File: config.mk
export PLATFORM = asap7
export DESIGN_NAME = eth_rx_manchester
export DESIGN_NICKNAME = d
export VERILOG_FILES = /design/src/rtl/eth_rx_manchester.sv
export SDC_FILE = /design/constraint.sdc
export NUM_CORES = 1
export LEC_CHECK = 0
export CAP_MARGIN = 30
export CORE_AREA = 1 1 15 17.9
export CORNER = BC
export DETAILED_ROUTE_END_ITERATION = 10
export DIE_AREA = 0 0 16 18.9
export DONT_BUFFER_PORTS = 1
export PLACE_DENSITY_LB_ADDON = 0.25
export SLEW_MARGIN = 25
export SYNTH_ARGS = -nofsm -noshare
export SYNTH_HDL_FRONTEND = slang
export SYNTH_HIERARCHICAL = 1
export SYNTH_MINIMUM_KEEP_SIZE = 0
export SYNTH_SLANG_ARGS = --single-unit
File: constraint.sdc
# times in ps, capacitances in fF
create_clock -name CLK -period 470 [get_ports CLK]
set_clock_uncertainty 10 [all_clocks]
set_input_delay 47 -clock CLK [delete_from_list [all_inputs] [get_ports CLK]]
set_output_delay 47 -clock CLK [all_outputs]
set_load 0.5 [all_outputs]
File: src/rtl/eth_rx_manchester.sv
// Oversampled 10BASE-T Manchester receiver: preamble/SFD hunt, LSB-first byte assembly, frame-end marking.
// Latency: bit decided 3 cycles after an rx_in edge; byte n enters the FIFO when byte n+1 completes (final byte on carrier loss).
// Backpressure: out_valid/out_ready on the FIFO head; a push into a full FIFO is dropped and sets sticky overflow.

module eth_rx_manchester_fifo #(
    parameter int WIDTH = 9,
    parameter int DEPTH = 16
) (
    input  logic             clk,
    input  logic             rst_n,
    input  logic             push_vld,
    input  logic [WIDTH-1:0] push_dat,
    output logic             head_vld,
    input  logic             head_rdy,
    output logic [WIDTH-1:0] head_dat,
    output logic             drop
);
    localparam int PW = $clog2(DEPTH);
    localparam int CW = PW + 1;
    localparam logic [CW-1:0] FULL_CNT = CW'(DEPTH);

    logic [WIDTH-1:0] mem [DEPTH];
    logic [PW-1:0]    wr_ptr;
    logic [PW-1:0]    rd_ptr;
    logic [CW-1:0]    count;
    logic             full;
    logic             pop;
    logic             push_ok;

    assign full     = (count == FULL_CNT);
    assign head_vld = (count != '0);
    assign pop      = head_vld & head_rdy;
    // A simultaneous pop frees the slot, so a push into a full FIFO still lands.
    assign push_ok  = push_vld & (~full | pop);
    assign drop     = push_vld & full & ~pop;
    assign head_dat = head_vld ? mem[rd_ptr] : '0;

    always_ff @(posedge clk or negedge rst_n) begin
        if (!rst_n) begin
            wr_ptr <= '0;
            rd_ptr <= '0;
            count  <= '0;
        end else begin
            if (push_ok) begin
                wr_ptr <= wr_ptr + PW'(1);
            end
            if (pop) begin
                rd_ptr <= rd_ptr + PW'(1);
            end
            if (push_ok && !pop) begin
                count <= count + CW'(1);
            end else if (pop && !push_ok) begin
                count <= count - CW'(1);
            end
        end
    end

    always_ff @(posedge clk) begin
        if (push_ok) begin
            mem[wr_ptr] <= push_dat;
        end
    end
endmodule

module eth_rx_manchester #(
    parameter int OVERSAMPLE   = 8,
    parameter int FIFO_DEPTH   = 16,
    parameter int MIN_PREAMBLE = 16,
    parameter int IDLE_BITS    = 2
) (
    input  logic       CLK,
    input  logic       RST_N,
    input  logic       rx_in,
    output logic [7:0] out_data,
    output logic       out_last,
    output logic       out_valid,
    input  logic       out_ready,
    output logic       overflow,
    output logic       activity
);
    localparam int LOSS    = OVERSAMPLE * IDLE_BITS;
    localparam int MID_THR = (3 * OVERSAMPLE) / 4;
    localparam int SW      = $clog2(LOSS + 1);
    localparam int AW      = $clog2(MIN_PREAMBLE + 1);
    localparam logic [SW-1:0] LOSS_V  = SW'(LOSS);
    localparam logic [SW-1:0] THR_V   = SW'(MID_THR);
    localparam logic [AW-1:0] ALT_MAX = AW'(MIN_PREAMBLE);

    typedef enum logic [1:0] {
        ST_IDLE,
        ST_PREAMBLE,
        ST_HUNT,
        ST_DATA
    } state_t;

    typedef struct packed {
        logic       last;
        logic [7:0] data;
    } rx_entry_t;

    logic       sync_a;
    logic       sync_b;
    logic       line_q;
    logic       edge_q;
    logic       bit_q;
    logic [2:0] primed;

    // primed masks the edge detector until the synchroniser holds real line samples.
    always_ff @(posedge CLK or negedge RST_N) begin
        if (!RST_N) begin
            sync_a <= 1'b0;
            sync_b <= 1'b0;
            line_q <= 1'b0;
            edge_q <= 1'b0;
            bit_q  <= 1'b0;
            primed <= '0;
        end else begin
            sync_a <= rx_in;
            sync_b <= sync_a;
            line_q <= sync_b;
            primed <= {primed[1:0], 1'b1};
            edge_q <= primed[2] & (sync_b ^ line_q);
            bit_q  <= sync_b;
        end
    end

    state_t         state;
    state_t         state_nxt;
    logic [SW-1:0]  since_edge;
    logic [SW-1:0]  since_nxt;
    logic [AW-1:0]  alt_cnt;
    logic [AW-1:0]  alt_nxt;
    logic           prev_bit;
    logic           prev_nxt;
    logic [2:0]     bit_cnt;
    logic [2:0]     bcnt_nxt;
    logic [7:0]     shift_q;
    logic [7:0]     shift_nxt;
    logic [7:0]     stage_dat;
    logic [7:0]     stage_dat_nxt;
    logic           stage_full;
    logic           stage_full_nxt;
    logic           mid_edge;
    logic           carrier_loss;
    logic           push_vld;
    rx_entry_t      push_dat;
    rx_entry_t      head_dat;
    logic           drop;

    // Edges arriving well before a full bit time are bit-boundary transitions.
    assign mid_edge     = edge_q & ((state == ST_IDLE) | (since_edge >= THR_V));
    assign carrier_loss = (state != ST_IDLE) & (since_edge == LOSS_V);
    assign activity     = (state != ST_IDLE);

    always_ff @(posedge CLK or negedge RST_N) begin
        if (!RST_N) begin
            state      <= ST_IDLE;
            since_edge <= LOSS_V;
            alt_cnt    <= '0;
            prev_bit   <= 1'b0;
            bit_cnt    <= '0;
            shift_q    <= '0;
            stage_dat  <= '0;
            stage_full <= 1'b0;
        end else begin
            state      <= state_nxt;
            since_edge <= since_nxt;
            alt_cnt    <= alt_nxt;
            prev_bit   <= prev_nxt;
            bit_cnt    <= bcnt_nxt;
            shift_q    <= shift_nxt;
            stage_dat  <= stage_dat_nxt;
            stage_full <= stage_full_nxt;
        end
    end

    always_comb begin
        state_nxt      = state;
        alt_nxt        = alt_cnt;
        prev_nxt       = prev_bit;
        bcnt_nxt       = bit_cnt;
        shift_nxt      = shift_q;
        stage_dat_nxt  = stage_dat;
        stage_full_nxt = stage_full;
        push_vld       = 1'b0;
        push_dat       = '0;

        if (mid_edge) begin
            since_nxt = SW'(1);
        end else if (since_edge == LOSS_V) begin
            since_nxt = LOSS_V;
        end else begin
            since_nxt = since_edge + SW'(1);
        end

        case (state)
            ST_IDLE: begin
                if (mid_edge) begin
                    state_nxt = ST_PREAMBLE;
                    alt_nxt   = AW'(1);
                    prev_nxt  = bit_q;
                end
            end
            ST_PREAMBLE: begin
                if (carrier_loss) begin
                    state_nxt = ST_IDLE;
                end else if (mid_edge) begin
                    prev_nxt = bit_q;
                    if (bit_q != prev_bit) begin
                        if (alt_cnt != ALT_MAX) begin
                            alt_nxt = alt_cnt + AW'(1);
                        end
                    end else if (bit_q) begin
                        // "11" is the SFD tail; only trust it after enough alternation.
                        if (alt_cnt >= ALT_MAX) begin
                            state_nxt = ST_DATA;
                            bcnt_nxt  = '0;
                        end else begin
                            state_nxt = ST_HUNT;
                        end
                    end else begin
                        alt_nxt = AW'(1);
                    end
                end
            end
            ST_HUNT: begin
                if (carrier_loss) begin
                    state_nxt = ST_IDLE;
                end
            end
            ST_DATA: begin
                if (carrier_loss) begin
                    state_nxt      = ST_IDLE;
                    push_vld       = stage_full;
                    push_dat.last  = 1'b1;
                    push_dat.data  = stage_dat;
                    stage_full_nxt = 1'b0;
                end else if (mid_edge) begin
                    shift_nxt = {bit_q, shift_q[7:1]};
                    bcnt_nxt  = bit_cnt + 3'd1;
                    // One byte of lookahead lets the final byte carry last=1.
                    if (bit_cnt == 3'd7) begin
                        push_vld       = stage_full;
                        push_dat.last  = 1'b0;
                        push_dat.data  = stage_dat;
                        stage_dat_nxt  = {bit_q, shift_q[7:1]};
                        stage_full_nxt = 1'b1;
                    end
                end
            end
            default: begin
                state_nxt = ST_IDLE;
            end
        endcase
    end

    eth_rx_manchester_fifo #(
        .WIDTH ($bits(rx_entry_t)),
        .DEPTH (FIFO_DEPTH)
    ) u_fifo (
        .clk      (CLK),
        .rst_n    (RST_N),
        .push_vld (push_vld),
        .push_dat (push_dat),
        .head_vld (out_valid),
        .head_rdy (out_ready),
        .head_dat (head_dat),
        .drop     (drop)
    );

    assign out_data = head_dat.data;
    assign out_last = head_dat.last;

    always_ff @(posedge CLK or negedge RST_N) begin
        if (!RST_N) begin
            overflow <= 1'b0;
        end else if (drop) begin
            overflow <= 1'b1;
        end
    end
endmodule

==> impl_summary.log, run 1 <==
INFO  metric outcome = finished, final reports clean
INFO  metric gr-total-overflow = 0
INFO  metric die_area = 302 um2
INFO  metric power.leakage = 87.7 nW
INFO  metric critical_path.reg2reg.startpoint = since_edge[3]
INFO  metric final.min_clock_period = 410 ps
INFO  metric tritoncts = done
INFO  metric first_global_vias = 7828
INFO  metric max-clock-path-buffers = 2
INFO  metric rsz0062_at_grt = no
INFO  metric timing.final.max_slew_violations = 0
INFO  metric pre_cts_slack = 66.3 ps
INFO  metric drc = 0
INFO  metric fmax = 2440 MHz
INFO  metric whs = 0.784 ps
INFO  metric groute.layer.m3.usage = 20.8%
INFO  metric post_synth_inst_count = 987
INFO  metric synthesis.area_per_instance = 0.141 um2
INFO  metric final_util = 61.8%
INFO  metric dp.final_hpwl = 1.52 mm
INFO  metric cts_setup_buffers = 0
INFO  metric setup_tns = 0 ps
INFO  metric post_cts_resized = 0
INFO  metric buffer_ports.inserted = 0
INFO  metric worst-slew-pin-transition = 235 ps
INFO  metric postSynth.asyncResetShare = 26.9%
INFO  metric setup_viol_count_final = 0
INFO  metric synth_cell_type_count = 44
INFO  metric synthesis.area = 140 um2
INFO  metric largest_vdd_supply_drop = 6.92 mV
INFO  metric setup.worst_path.start = since_edge[3]
INFO  metric fp.dieH = 18.9 um
INFO  metric layout.cells.most_common_list = 180 x AO21x1, 144 x DFFHQNx1, 134 x NOR2x1
INFO  metric gr-usage-m4 = 1.87%
INFO  metric dominantRegCellSynth = DFFHQNx1
INFO  metric final_antenna_net_count = 0
INFO  metric clkLatencyLatePin = 66 ps
INFO  metric ctsRootBufferMaster = BUFx4
INFO  metric placement_rows = 62
INFO  metric antenna_cells_inserted = 0
INFO  metric mostFrequentLayoutCell = AO21x1
INFO  metric groute.usage.overall = 9.62%
INFO  metric cts-buffers-inserted = 17
INFO  metric gp_congestion = 0.540
INFO  metric die_w = 16 um
INFO  metric synth.yosys.seq_area_share = 44.5%
INFO  metric io_pins = 16
INFO  metric clk_pin_slew = 16 ps
INFO  metric cts_num_sinks = 197
INFO  metric area_growth_syn_to_layout = 3.28%
INFO  metric hold_path.class = in -> async
INFO  metric fin_crit_sh = 87.3%
INFO  metric yosysWarnings = 33
INFO  metric max-cap-violations = 0
INFO  metric grt_first_pass_wirelength = 3.83 mm
INFO  metric critPathArrivalTime = 461 ps
INFO  metric std_cell_core_area = 233 um2
INFO  metric layout-drive-gt1-share = 24.3%
INFO  metric worstSetupPathType = reg -> reg
INFO  metric finish.net_count = 998
INFO  metric firstDrtPassIters = 4
INFO  metric htreeDepth = 4
INFO  metric post_drt_via_cell_ratio = 7.41
INFO  metric timing.slew.headroom = 26.6%
INFO  metric route.final.wire_length = 2.38 mm
INFO  metric cp-end-kind = flop
INFO  metric placed_cells = 1091
INFO  metric worst_ep_required_time = 521 ps
INFO  metric ys_seq_elements = 197
INFO  metric cellPowerDensity = 12700 nW/um2
INFO  metric initial_utilization = 59.8%
INFO  metric worstSetupStartpointType = flop
INFO  metric wire_per_inst = 2.11 um
INFO  metric grt_start_max_net_pins = 74
INFO  metric routing_usage_on_m2 = 21.9%
INFO  metric critical_path.max_fanout = 7
INFO  metric routed-via-count = 8366
INFO  metric drtIter0Drc = 191
INFO  metric finish.cell_count_without_fillers = 1129
INFO  metric grt-busiest-layer = M2
INFO  metric layout_setup_ws = 59.7 ps
INFO  metric report.final.hold_viol_count = 0
[worst paths after layout]
check / to / slack (ps) / cells after the start
min in group CLK: u_fifo/count[2] / 3 / 3
hold reg to reg: primed[2] / 21 / 1
setup reg to reg: u_fifo/count[3] / 60 / 15
setup / recovery: u_fifo/count[3] / 60 / 15
hold / removal: shift_q[5] / 0.8 / 1
max in group asynchronous: since_edge[4] / 376 / 1
[sequential cells by signal, summed over array words and instances, names as in the netlist, 4 cells and up]
signal / cells
u_fifo/mem: 144
u_fifo/wr_ptr: 4
stage_dat: 8
u_fifo/rd_ptr: 4
since_edge: 5
u_fifo/count: 5
alt_cnt: 5
shift_q: 7
[cells by family after synthesis]
kind of cell / count (synthesis) / synth area share (%)
buffers and inverters: 116 / 7.82
adder cells (fa/ha/maj): 2 / 0.293
AND/OR/NAND/NOR: 339 / 22.3
flip-flops: 197 / 44.5
other: 2 / 0.0627
XOR/XNOR: 12 / 1.39
AO/OA/AOI/OAI: 319 / 23.6
[worst max-delay path: stages (launching register included)]
cell and delay (ps):
DFFASRHQNx1 51, OA211x2 40, OR2x2 22, OR3x1 21
AO21x1 18, NOR2x1 10, INVx1 14, AO21x1 26
AO21x1 34, INVx1 18, FAx1 27, FAx1 35
INVx1 16, OR4x1 28, AND4x1 13, OR3x1 19
[synth_stat cells (3+ instances only)]
master	n	share of area, %
AO32x1	3	0.25
DFFASRHQNx1	53	14
NOR2x1	134	8.4
AOI21x1	19	1.6
OR4x1	9	0.66
OA211x2	41	3.4
AND2x2	62	3.9
AO21x1	180	11
NOR2x2	8	0.84
AND3x1	13	0.81
OR2x2	39	2.4
DFFHQNx1	144	30
BUFx6f	23	2.4
OA21x2	21	1.5
BUFx3	5	0.31
AO21x2	7	0.51
BUFx4f	5	0.42
AND5x1	9	0.75
INVx1	36	1.1
AOI211x1	17	2.1
AND4x1	10	0.73
BUFx12f	8	1.5
AO22x1	10	0.94
OAI21x1	15	1.3
BUFx2	35	1.8
XNOR2x2	10	1.1
OR3x1	16	1.0
NAND2x1	30	1.9
NAND2x2	3	0.31
[repair_timing]
| action | in CTS | in global routing |
|---|---|---|
| hold buffers | 6 | 0 |
| endpoints found under the hold margin | 57 | 0 |
| setup endpoints to repair | 0 | 0 |
[power by group]
group | total (mW) | internal [mW] | switching, mW | leakage, nW
clock | 0.556 | 0.284 | 0.272 | 5.40
combinational | 0.536 | 0.239 | 0.296 | 57.8
sequential | 0.744 | 0.674 | 0.0701 | 24.5
[layout make-up]
type,instances,area (um2)
Tap cell,124,3.62
Clock inverter,12,2.68
Tie cell,54,2.36
Fill cell,1217,89.1
Inverter,39,1.76
Timing Repair Buffer,11,0.875
Sequential cell,197,62.1
Clock buffer,20,4.27
Multi-Input combinational cell,672,66.5
[stage by stage]
stage / instance area (um2) / power, mW
after floorplan: 142 / 1.24
after global placement: 137 / 1.29
after detailed placement: 137 / 1.29
after CTS: 144 / 1.84
after global routing: 144 / 1.88
final: 144 / 1.84
[layer usage]
metal	vias to the layer above	routed length (um)
M4	35	161
M3	366	1260
M1	3311	-
M7	-	0
M6	0	0
M5	0	36
M2	4654	921
(Power assumes the default switching activity.)
==> run 2, diff against run 1 <==
Settings changed: CTS_BUF_LIST set to BUFx16f_ASAP7_75t_R, HOLD_SLACK_MARGIN set to 12.0.
==> run 2 against run 1 <==
Effect of this change:
- combinational power hardly changed
- total power is 6.6% higher
- first-iteration DRC count is 15% lower
==> impl_summary.log, run 2 (synthesis results as in run 1) <==
INFO  metric outcome = finished, final reports clean
INFO  metric timing.critical_path.cells = OA211x2 > OR2x2 > OR3x1 > AO21x1 > NOR2x1 > INVx1 > AO21x1 > AO21x1 > INVx1 > FAx1 > FAx1 > INVx1 > OR4x1 > AND4x1 > OR3x1
INFO  metric max-clock-path-buffers = 2 (unchanged)
INFO  metric grt_first_pass_wirelength = 3.85 mm (+0.52%)
INFO  metric routed-via-count = 8443 (+0.92%)
INFO  metric power.sequential.fraction = 38.2% (-2.4 points)
INFO  metric report.final.hold_viol_count = 0 (unchanged)
INFO  metric drtIter0Drc = 163 (-15%)
INFO  metric antenna_cells_inserted = 0 (unchanged)
INFO  metric layout_setup_ws = 58.3 ps (-1.36 ps)
INFO  metric worst-slew-pin-transition = 212 ps (-23.4 ps)
INFO  metric switching_share = 34.0% (-0.79 points)
INFO  metric std_cell_core_area = 233 um2 (unchanged)
INFO  metric power.net_switching = 0.665 mW (+4.2%)
INFO  metric cts-buffers-inserted = 17 (unchanged)
INFO  metric io_pins = 16 (unchanged)
INFO  metric gp_congestion = 0.540 (unchanged)
INFO  metric ctsRootBufferMaster = BUFx16f
INFO  metric first_global_vias = 7895 (+0.86%)
INFO  metric power.leakage = 89.6 nW (+2.1%)
INFO  metric route.final.wire_length = 2.40 mm (+0.67%)
INFO  metric critPathArrivalTime = 445 ps (-17 ps)
INFO  metric pre_cts_slack = 66.3 ps (unchanged)
INFO  metric wire_per_inst = 2.12 um (+0.67%)
INFO  metric cp-end-kind = flop
INFO  metric final_antenna_net_count = 0 (unchanged)
INFO  metric worstSetupStartpointType = flop
INFO  metric finish.net_count = 998 (unchanged)
INFO  metric worstSetupPathType = reg -> reg
INFO  metric post_cts_resized = 0 (unchanged)
INFO  metric gr-total-overflow = 0 (unchanged)
INFO  metric internal_power = 1.29 mW (+7.9%)
INFO  metric critical_path.max_fanout = 7 (unchanged)
INFO  metric die_w = 16 um (unchanged)
INFO  metric die_area = 302 um2 (unchanged)
INFO  metric setup_tns = 0 ps (unchanged)
INFO  metric firstDrtPassIters = 3 (-1)
INFO  metric cellPowerDensity = 13400 nW/um2 (+5.4%)
INFO  metric placement_rows = 62 (unchanged)
INFO  metric layout.cells.most_common_list = 180 x AO21x1, 144 x DFFHQNx1, 134 x NOR2x1
INFO  metric clk_pin_slew = 12 ps (-4 ps)
INFO  metric layout-drive-gt1-share = 24.3% (unchanged)
INFO  metric tritoncts = done
INFO  metric flip_flop_count_of_the_largest_register_after_layout = 144 (unchanged)
INFO  metric placed_cells = 1091 (unchanged)
INFO  metric timing.final.max_slew_violations = 0 (unchanged)
INFO  metric critPathTopFamily = compound AO/OA/AOI/OAI gates
INFO  metric max-cap-violations = 0 (unchanged)
INFO  metric timing.slew.headroom = 33.9% (+7.3 points)
INFO  metric hold_path.class = in -> reg
INFO  metric setup_viol_count_final = 0 (unchanged)
INFO  metric fmax = 2430 MHz (-0.33%)
INFO  metric master_of_the_slowest_instance_on_the_critical_path = DFFASRHQNx1
INFO  metric largest_vdd_supply_drop = 6.36 mV (-8.1%)
INFO  metric cts.hold.buffers_added = 6 (unchanged)
INFO  metric fp.dieH = 18.9 um (unchanged)
INFO  metric buffer_ports.inserted = 0 (unchanged)
INFO  metric cp_num_buf_inv = 3 (unchanged)
INFO  metric top_register = u_fifo/mem
INFO  metric htreeDepth = 4 (unchanged)
INFO  metric post_drt_via_cell_ratio = 7.48 (+0.92%)
INFO  metric drc = 0 (unchanged)
INFO  metric placed_cell_area = 137 um2 (unchanged)
INFO  metric initial_utilization = 59.8% (unchanged)
INFO  metric worst_ep_required_time = 503 ps (-18 ps)
INFO  metric combinational_share_of_power = 27.4% (-1.8 points)
INFO  metric area_growth_syn_to_layout = 4.44%
INFO  metric cts_setup_buffers = 0 (unchanged)
INFO  metric layout.area.seq = 62.1 um2 (unchanged)
INFO  metric fin_crit_sh = 87.6% (+0.29 points)
INFO  metric final.min_clock_period = 412 ps (+1.36 ps)
INFO  metric cts_num_sinks = 197 (unchanged)
INFO  metric grt_start_max_net_pins = 74 (unchanged)
INFO  metric groute.usage.overall = 9.66% (+0.041 points)
INFO  metric dp.final_hpwl = 1.52 mm (unchanged)
INFO  metric largest_registers = u_fifo/mem (144), stage_dat (8), shift_q (7)
INFO  metric fillcell_total = 1199 (-1.5%)
INFO  metric critical_path.max_stage_delay = 49 ps (about the same)
INFO  metric clock_power_share = 34.5% (+4.2 points)
INFO  metric multi_input_gate_area = 66.5 um2 (unchanged)
INFO  metric mostFrequentLayoutCell = AO21x1
INFO  metric finish.cell_count_without_fillers = 1129 (unchanged)
INFO  metric rsz0062_at_grt = no
INFO  metric clkLatencyLatePin = 50 ps (-17 ps)
INFO  metric area_of_all_placed_cells_without_fillers = 146 um2 (+1.1%)
run 2: cell count changes in the layout (fill, tap and decap cells not counted), sizes merged:
cell | previous run | this run
INV | 45 | 47
BUF | 31 | 29
run 2: final cells by class:
class                   count  area share, %
clock inverters            14           1.92
inverters                  39           1.21
well taps                 124           2.48
flip-flops and latches    197           42.6
repair buffers             11          0.600
multi-input cells         672           45.6
clock buffers              18           3.96
tie cells                  54           1.62
run 2: metal layers:
layer	wire, um	global-route usage [%]
M4	174	1.86
M7	0	0
M6	0	0
M2	914	21.9
M3	1270	20.9
M5	39	2.12
run 2: worst paths after layout:
check	startpoint	end	slack, ps	cells past startpoint
min in group asynchronous	RST_N	shift_q[5]	25	1
worst min register to register	primed[1]	primed[2]	21	1
max in group asynchronous	RST_N	since_edge[4]	363	1
worst max-delay path	since_edge[3]	u_fifo/count[3]	58	15
worst max register to register	since_edge[3]	u_fifo/count[3]	58	15
worst min-delay path	out_ready	u_fifo/rd_ptr[1]	20	3
run 2: power groups by stage:
stage / Clock, mW / Combinational (mW) / Sequential [mW]
final: 0.674 / 0.535 / 0.747
after global routing: 0.696 / 0.559 / 0.751
after CTS: 0.678 / 0.535 / 0.747
after detailed placement: 0 / 0.529 / 0.765
after global placement: 0 / 0.526 / 0.764
after floorplan: 0 / 0.494 / 0.749
run 2: tightest hold or removal path: cells and delay by family:
family	cells	cell delay (ps)
xor+xnor	1	19
simple gates	1	16
buf+inv	1	7
run 2: per-stage QoR:
| step | hold slack, ps | utilization, % | power (mW) |
|---|---|---|---|
| after floorplan | 11.2 | - | 1.24 |
| after global placement | 21.5 | 58.6 | 1.29 |
| after detailed placement | 21.7 | 58.6 | 1.29 |
| after CTS | 15.2 | 62.5 | 1.96 |
| after global routing | 19.6 | 62.5 | 2.01 |
| final | 19.7 | 62.5 | 1.96 |
==> run 3, diff against run 2 <==
Clock period 470 ps to 420 ps, I/O delays scaled along.
==> run 3 against run 2 <==
Effect of this change:
- routed wire length fell by 0.88%
- worst setup slack got worse by 43 ps
- first-iteration DRC count rose by 32%
- die area is the same
- combinational power increased by 14%
- flip-flop and latch count did not move
- clock power is 15% higher
- clock-buffer cell count rose by 2
- via count rose by 1.4%
- critical endpoint unchanged
==> impl_summary.log, run 3 (synthesis results as in run 1) <==
INFO  metric outcome = finished, final reports clean
INFO  metric power.leakage = 90.3 nW (+0.81%)
INFO  metric cp-end-kind = flop
INFO  metric drc = 0 (unchanged)
INFO  metric setup_tns = 0 ps (unchanged)
INFO  metric first_global_vias = 7731 (-2.1%)
INFO  metric critPathArrivalTime = 436 ps (-8 ps)
INFO  metric dp.final_hpwl = 1.52 mm (+0.18%)
INFO  metric firstDrtPassIters = 4 (+1)
INFO  metric drtIter0Drc = 215 (+32%)
INFO  metric wire_per_inst = 2.09 um (-1.3%)
INFO  metric critical_path.reg2reg.startpoint = since_edge[3]
INFO  metric internal_power = 1.48 mW (+15%)
INFO  metric rsz0062_at_grt = no
INFO  metric final_antenna_net_count = 0 (unchanged)
INFO  metric worstRegToRegCells = 15 (unchanged)
INFO  metric finish.net_count = 1003 (+0.50%)
INFO  metric power.sequential.fraction = 37.5% (-0.7 points)
INFO  metric die_w = 16 um (unchanged)
INFO  metric drt-m2-wl = 932 um (+2.0%)
INFO  metric area_growth_syn_to_layout = 4.71%
INFO  metric ctsRootBufferMaster = BUFx16f
INFO  metric cts-buffers-inserted = 17 (unchanged)
INFO  metric layout.area.seq = 62.1 um2 (unchanged)
INFO  metric gp_congestion = 0.543 (+0.59%)
INFO  metric timing.final.max_slew_violations = 0 (unchanged)
INFO  metric std_cell_core_area = 233 um2 (unchanged)
INFO  metric finish.cell_count_without_fillers = 1134 (+0.44%)
INFO  metric htreeDepth = 4 (unchanged)
INFO  metric worst_ep_required_time = 451 ps (-51 ps)
INFO  metric timing.slew.headroom = 36.0% (+2.1 points)
INFO  metric cellPowerDensity = 15200 nW/um2 (+13%)
INFO  metric layout.cells.most_common_list = 180 x AO21x1, 144 x DFFHQNx1, 134 x NOR2x1
INFO  metric post_drt_via_cell_ratio = 7.55 (+0.94%)
INFO  metric fp.dieH = 18.9 um (unchanged)
INFO  metric initial_utilization = 59.8% (unchanged)
INFO  metric worst-slew-pin-transition = 205 ps (-6.78 ps)
INFO  metric flip_flop_count_of_the_largest_register_after_layout = 144 (unchanged)
INFO  metric placement_rows = 62 (unchanged)
INFO  metric master_of_the_slowest_instance_on_the_critical_path = DFFASRHQNx1
INFO  metric switching_share = 33.1% (-0.90 points)
INFO  metric die_area = 302 um2 (unchanged)
INFO  metric top_register = u_fifo/mem
INFO  metric grt_start_max_net_pins = 74 (unchanged)
INFO  metric grt_first_pass_wirelength = 3.84 mm (-0.16%)
INFO  metric clk_pin_slew = 13 ps (about the same)
INFO  metric antenna_cells_inserted = 0 (unchanged)
INFO  metric largest_registers = u_fifo/mem (144), stage_dat (8), shift_q (7)
INFO  metric layout-drive-gt1-share = 24.7% (+0.37 points)
INFO  metric report.final.hold_viol_count = 0 (unchanged)
INFO  metric ff2ff_setup_slack = 15 ps (-43 ps)
INFO  metric worstSetupPathType = reg -> reg
INFO  metric setup_viol_count_final = 0 (unchanged)
INFO  metric largest_vdd_supply_drop = 5.56 mV (-13%)
INFO  metric worstSetupStartpointType = flop
INFO  metric timing.critical_path.cells = OA211x2 > OR2x2 > OR3x1 > AO21x1 > NOR2x1 > INVx1 > AO21x1 > AO21x1 > INVx1 > FAx1 > FAx1 > INVx1 > OR4x1 > AND4x1 > OR3x1
INFO  metric crit_path_end = u_fifo/count[3]
INFO  metric power.net_switching = 0.733 mW (+10%)
INFO  metric buffer_ports.inserted = 0 (unchanged)
INFO  metric multi_input_gate_area = 66.5 um2 (unchanged)
INFO  metric io_pins = 16 (unchanged)
INFO  metric cp_num_buf_inv = 3 (unchanged)
INFO  metric dr_wl_m4 = 166 um (-4.6%)
INFO  metric crit-reg2reg-capture = u_fifo/count[3]
INFO  metric cts_num_sinks = 197 (unchanged)
INFO  metric routed-via-count = 8560 (+1.4%)
INFO  metric max-cap-violations = 0 (unchanged)
INFO  metric pre_cts_slack = 16.7 ps (-49.6 ps)
INFO  metric fin_crit_sh = 96.4% (+8.8 points)
INFO  metric max-clock-path-buffers = 2 (unchanged)
INFO  metric route.final.wire_length = 2.38 mm (-0.88%)
INFO  metric cts_setup_buffers = 0 (unchanged)
INFO  metric fillcell_total = 1184 (-1.3%)
INFO  metric critical_path.max_fanout = 7 (unchanged)
INFO  metric groute.usage.overall = 9.63% (-0.037 points)
INFO  metric clock_power_share = 35.1% (+0.6 points)
INFO  metric timing.critical_path.depth = 15 (unchanged)
INFO  metric mostFrequentLayoutCell = AO21x1
INFO  metric dr_wl_m3 = 1.25 mm (-0.95%)
INFO  metric gr-total-overflow = 0 (unchanged)
INFO  metric clkLatencyLatePin = 49 ps (about the same)
INFO  metric combinational_share_of_power = 27.5% (about the same)
INFO  metric final.min_clock_period = 405 ps (-6.66 ps)
INFO  metric critPathTopFamily = compound AO/OA/AOI/OAI gates
INFO  metric tritoncts = done
INFO  metric critical_path.max_stage_delay = 49 ps (about the same)
INFO  metric placed_cells = 1095 (+0.37%)
INFO  metric fmax = 2470 MHz (+1.6%)
INFO  metric setup.worst_path.start = since_edge[3]
INFO  metric hold_path.class = in -> async
INFO  metric layout_setup_ws = 15.0 ps (-43.3 ps)
## run 3: cell count changes in the layout (fill, tap and decap cells not counted), sizes merged
cell	previous run	this run
BUF	29	36
CKINVDC	6	4
## run 3: worst register-to-register path: stages (launching register included)
cell and delay (ps):
DFFASRHQNx1 49, OA211x2 40, OR2x2 23, OR3x1 20, AO21x1 18, NOR2x1 11
INVx1 14, AO21x1 26, AO21x1 34, INVx1 19, FAx1 26, FAx1 33
INVx1 16, OR4x1 28, AND4x1 13, OR3x1 18
## run 3: power groups by stage
| stage | Combinational (mW) | Sequential [mW] | Clock (mW) |
|---|---|---|---|
| 2_1_floorplan | 0.553 | 0.838 | 0 |
| 6_report | 0.608 | 0.830 | 0.777 |
| 3_3_place_gp | 0.598 | 0.849 | 0 |
| 3_5_place_dp | 0.603 | 0.850 | 0 |
| 5_1_grt | 0.637 | 0.834 | 0.800 |
| 4_1_cts | 0.609 | 0.830 | 0.782 |
## run 3: per-layer routing
layer	vias to the layer above	global-route usage, %	share of wire, %
M7	-	0	0
M5	0	1.54	0.88
M1	3322	-	-
M6	0	0	0
M4	28	1.83	7.0
M2	4797	22.7	39
M3	413	20.6	53
## run 3: how the worst min path moves through the flow
stage | from | end
floorplan | RST_N | since_edge[4]
global placement | RST_N | shift_q[3]
detailed placement | RST_N | alt_cnt[2]
CTS | out_ready | u_fifo/count[2]
global route | out_ready | u_fifo/count[2]
finish | RST_N | alt_cnt[1]
## run 3: timing repair
action / CTS / global route
hold endpoints to repair: 57 / 2
gates resized for setup: 0 / 0
hold buffers: 6 / 1
setup endpoints to repair: 0 / 1
## run 3: per-stage QoR
step,hold WS [ps],instance area [um2],power (mW),utilization [%]
global placement,19.3,137,1.45,58.8
finish,17.3,146,2.21,62.7
floorplan,6.21,142,1.39,-
CTS,12.3,146,2.22,62.6
global route,16.4,146,2.27,62.7
detailed placement,18.8,137,1.45,58.8
## run 3: area by class of cell
class                           count  area share (%)
Timing Repair Buffer               16           0.888
Clock inverter                     12            1.45
Tap cell                          124            2.47
Clock buffer                       20            4.39
Inverter                           39            1.21
Multi-Input combinational cell    672            45.5
Tie cell                           54            1.62
Sequential cell                   197            42.5
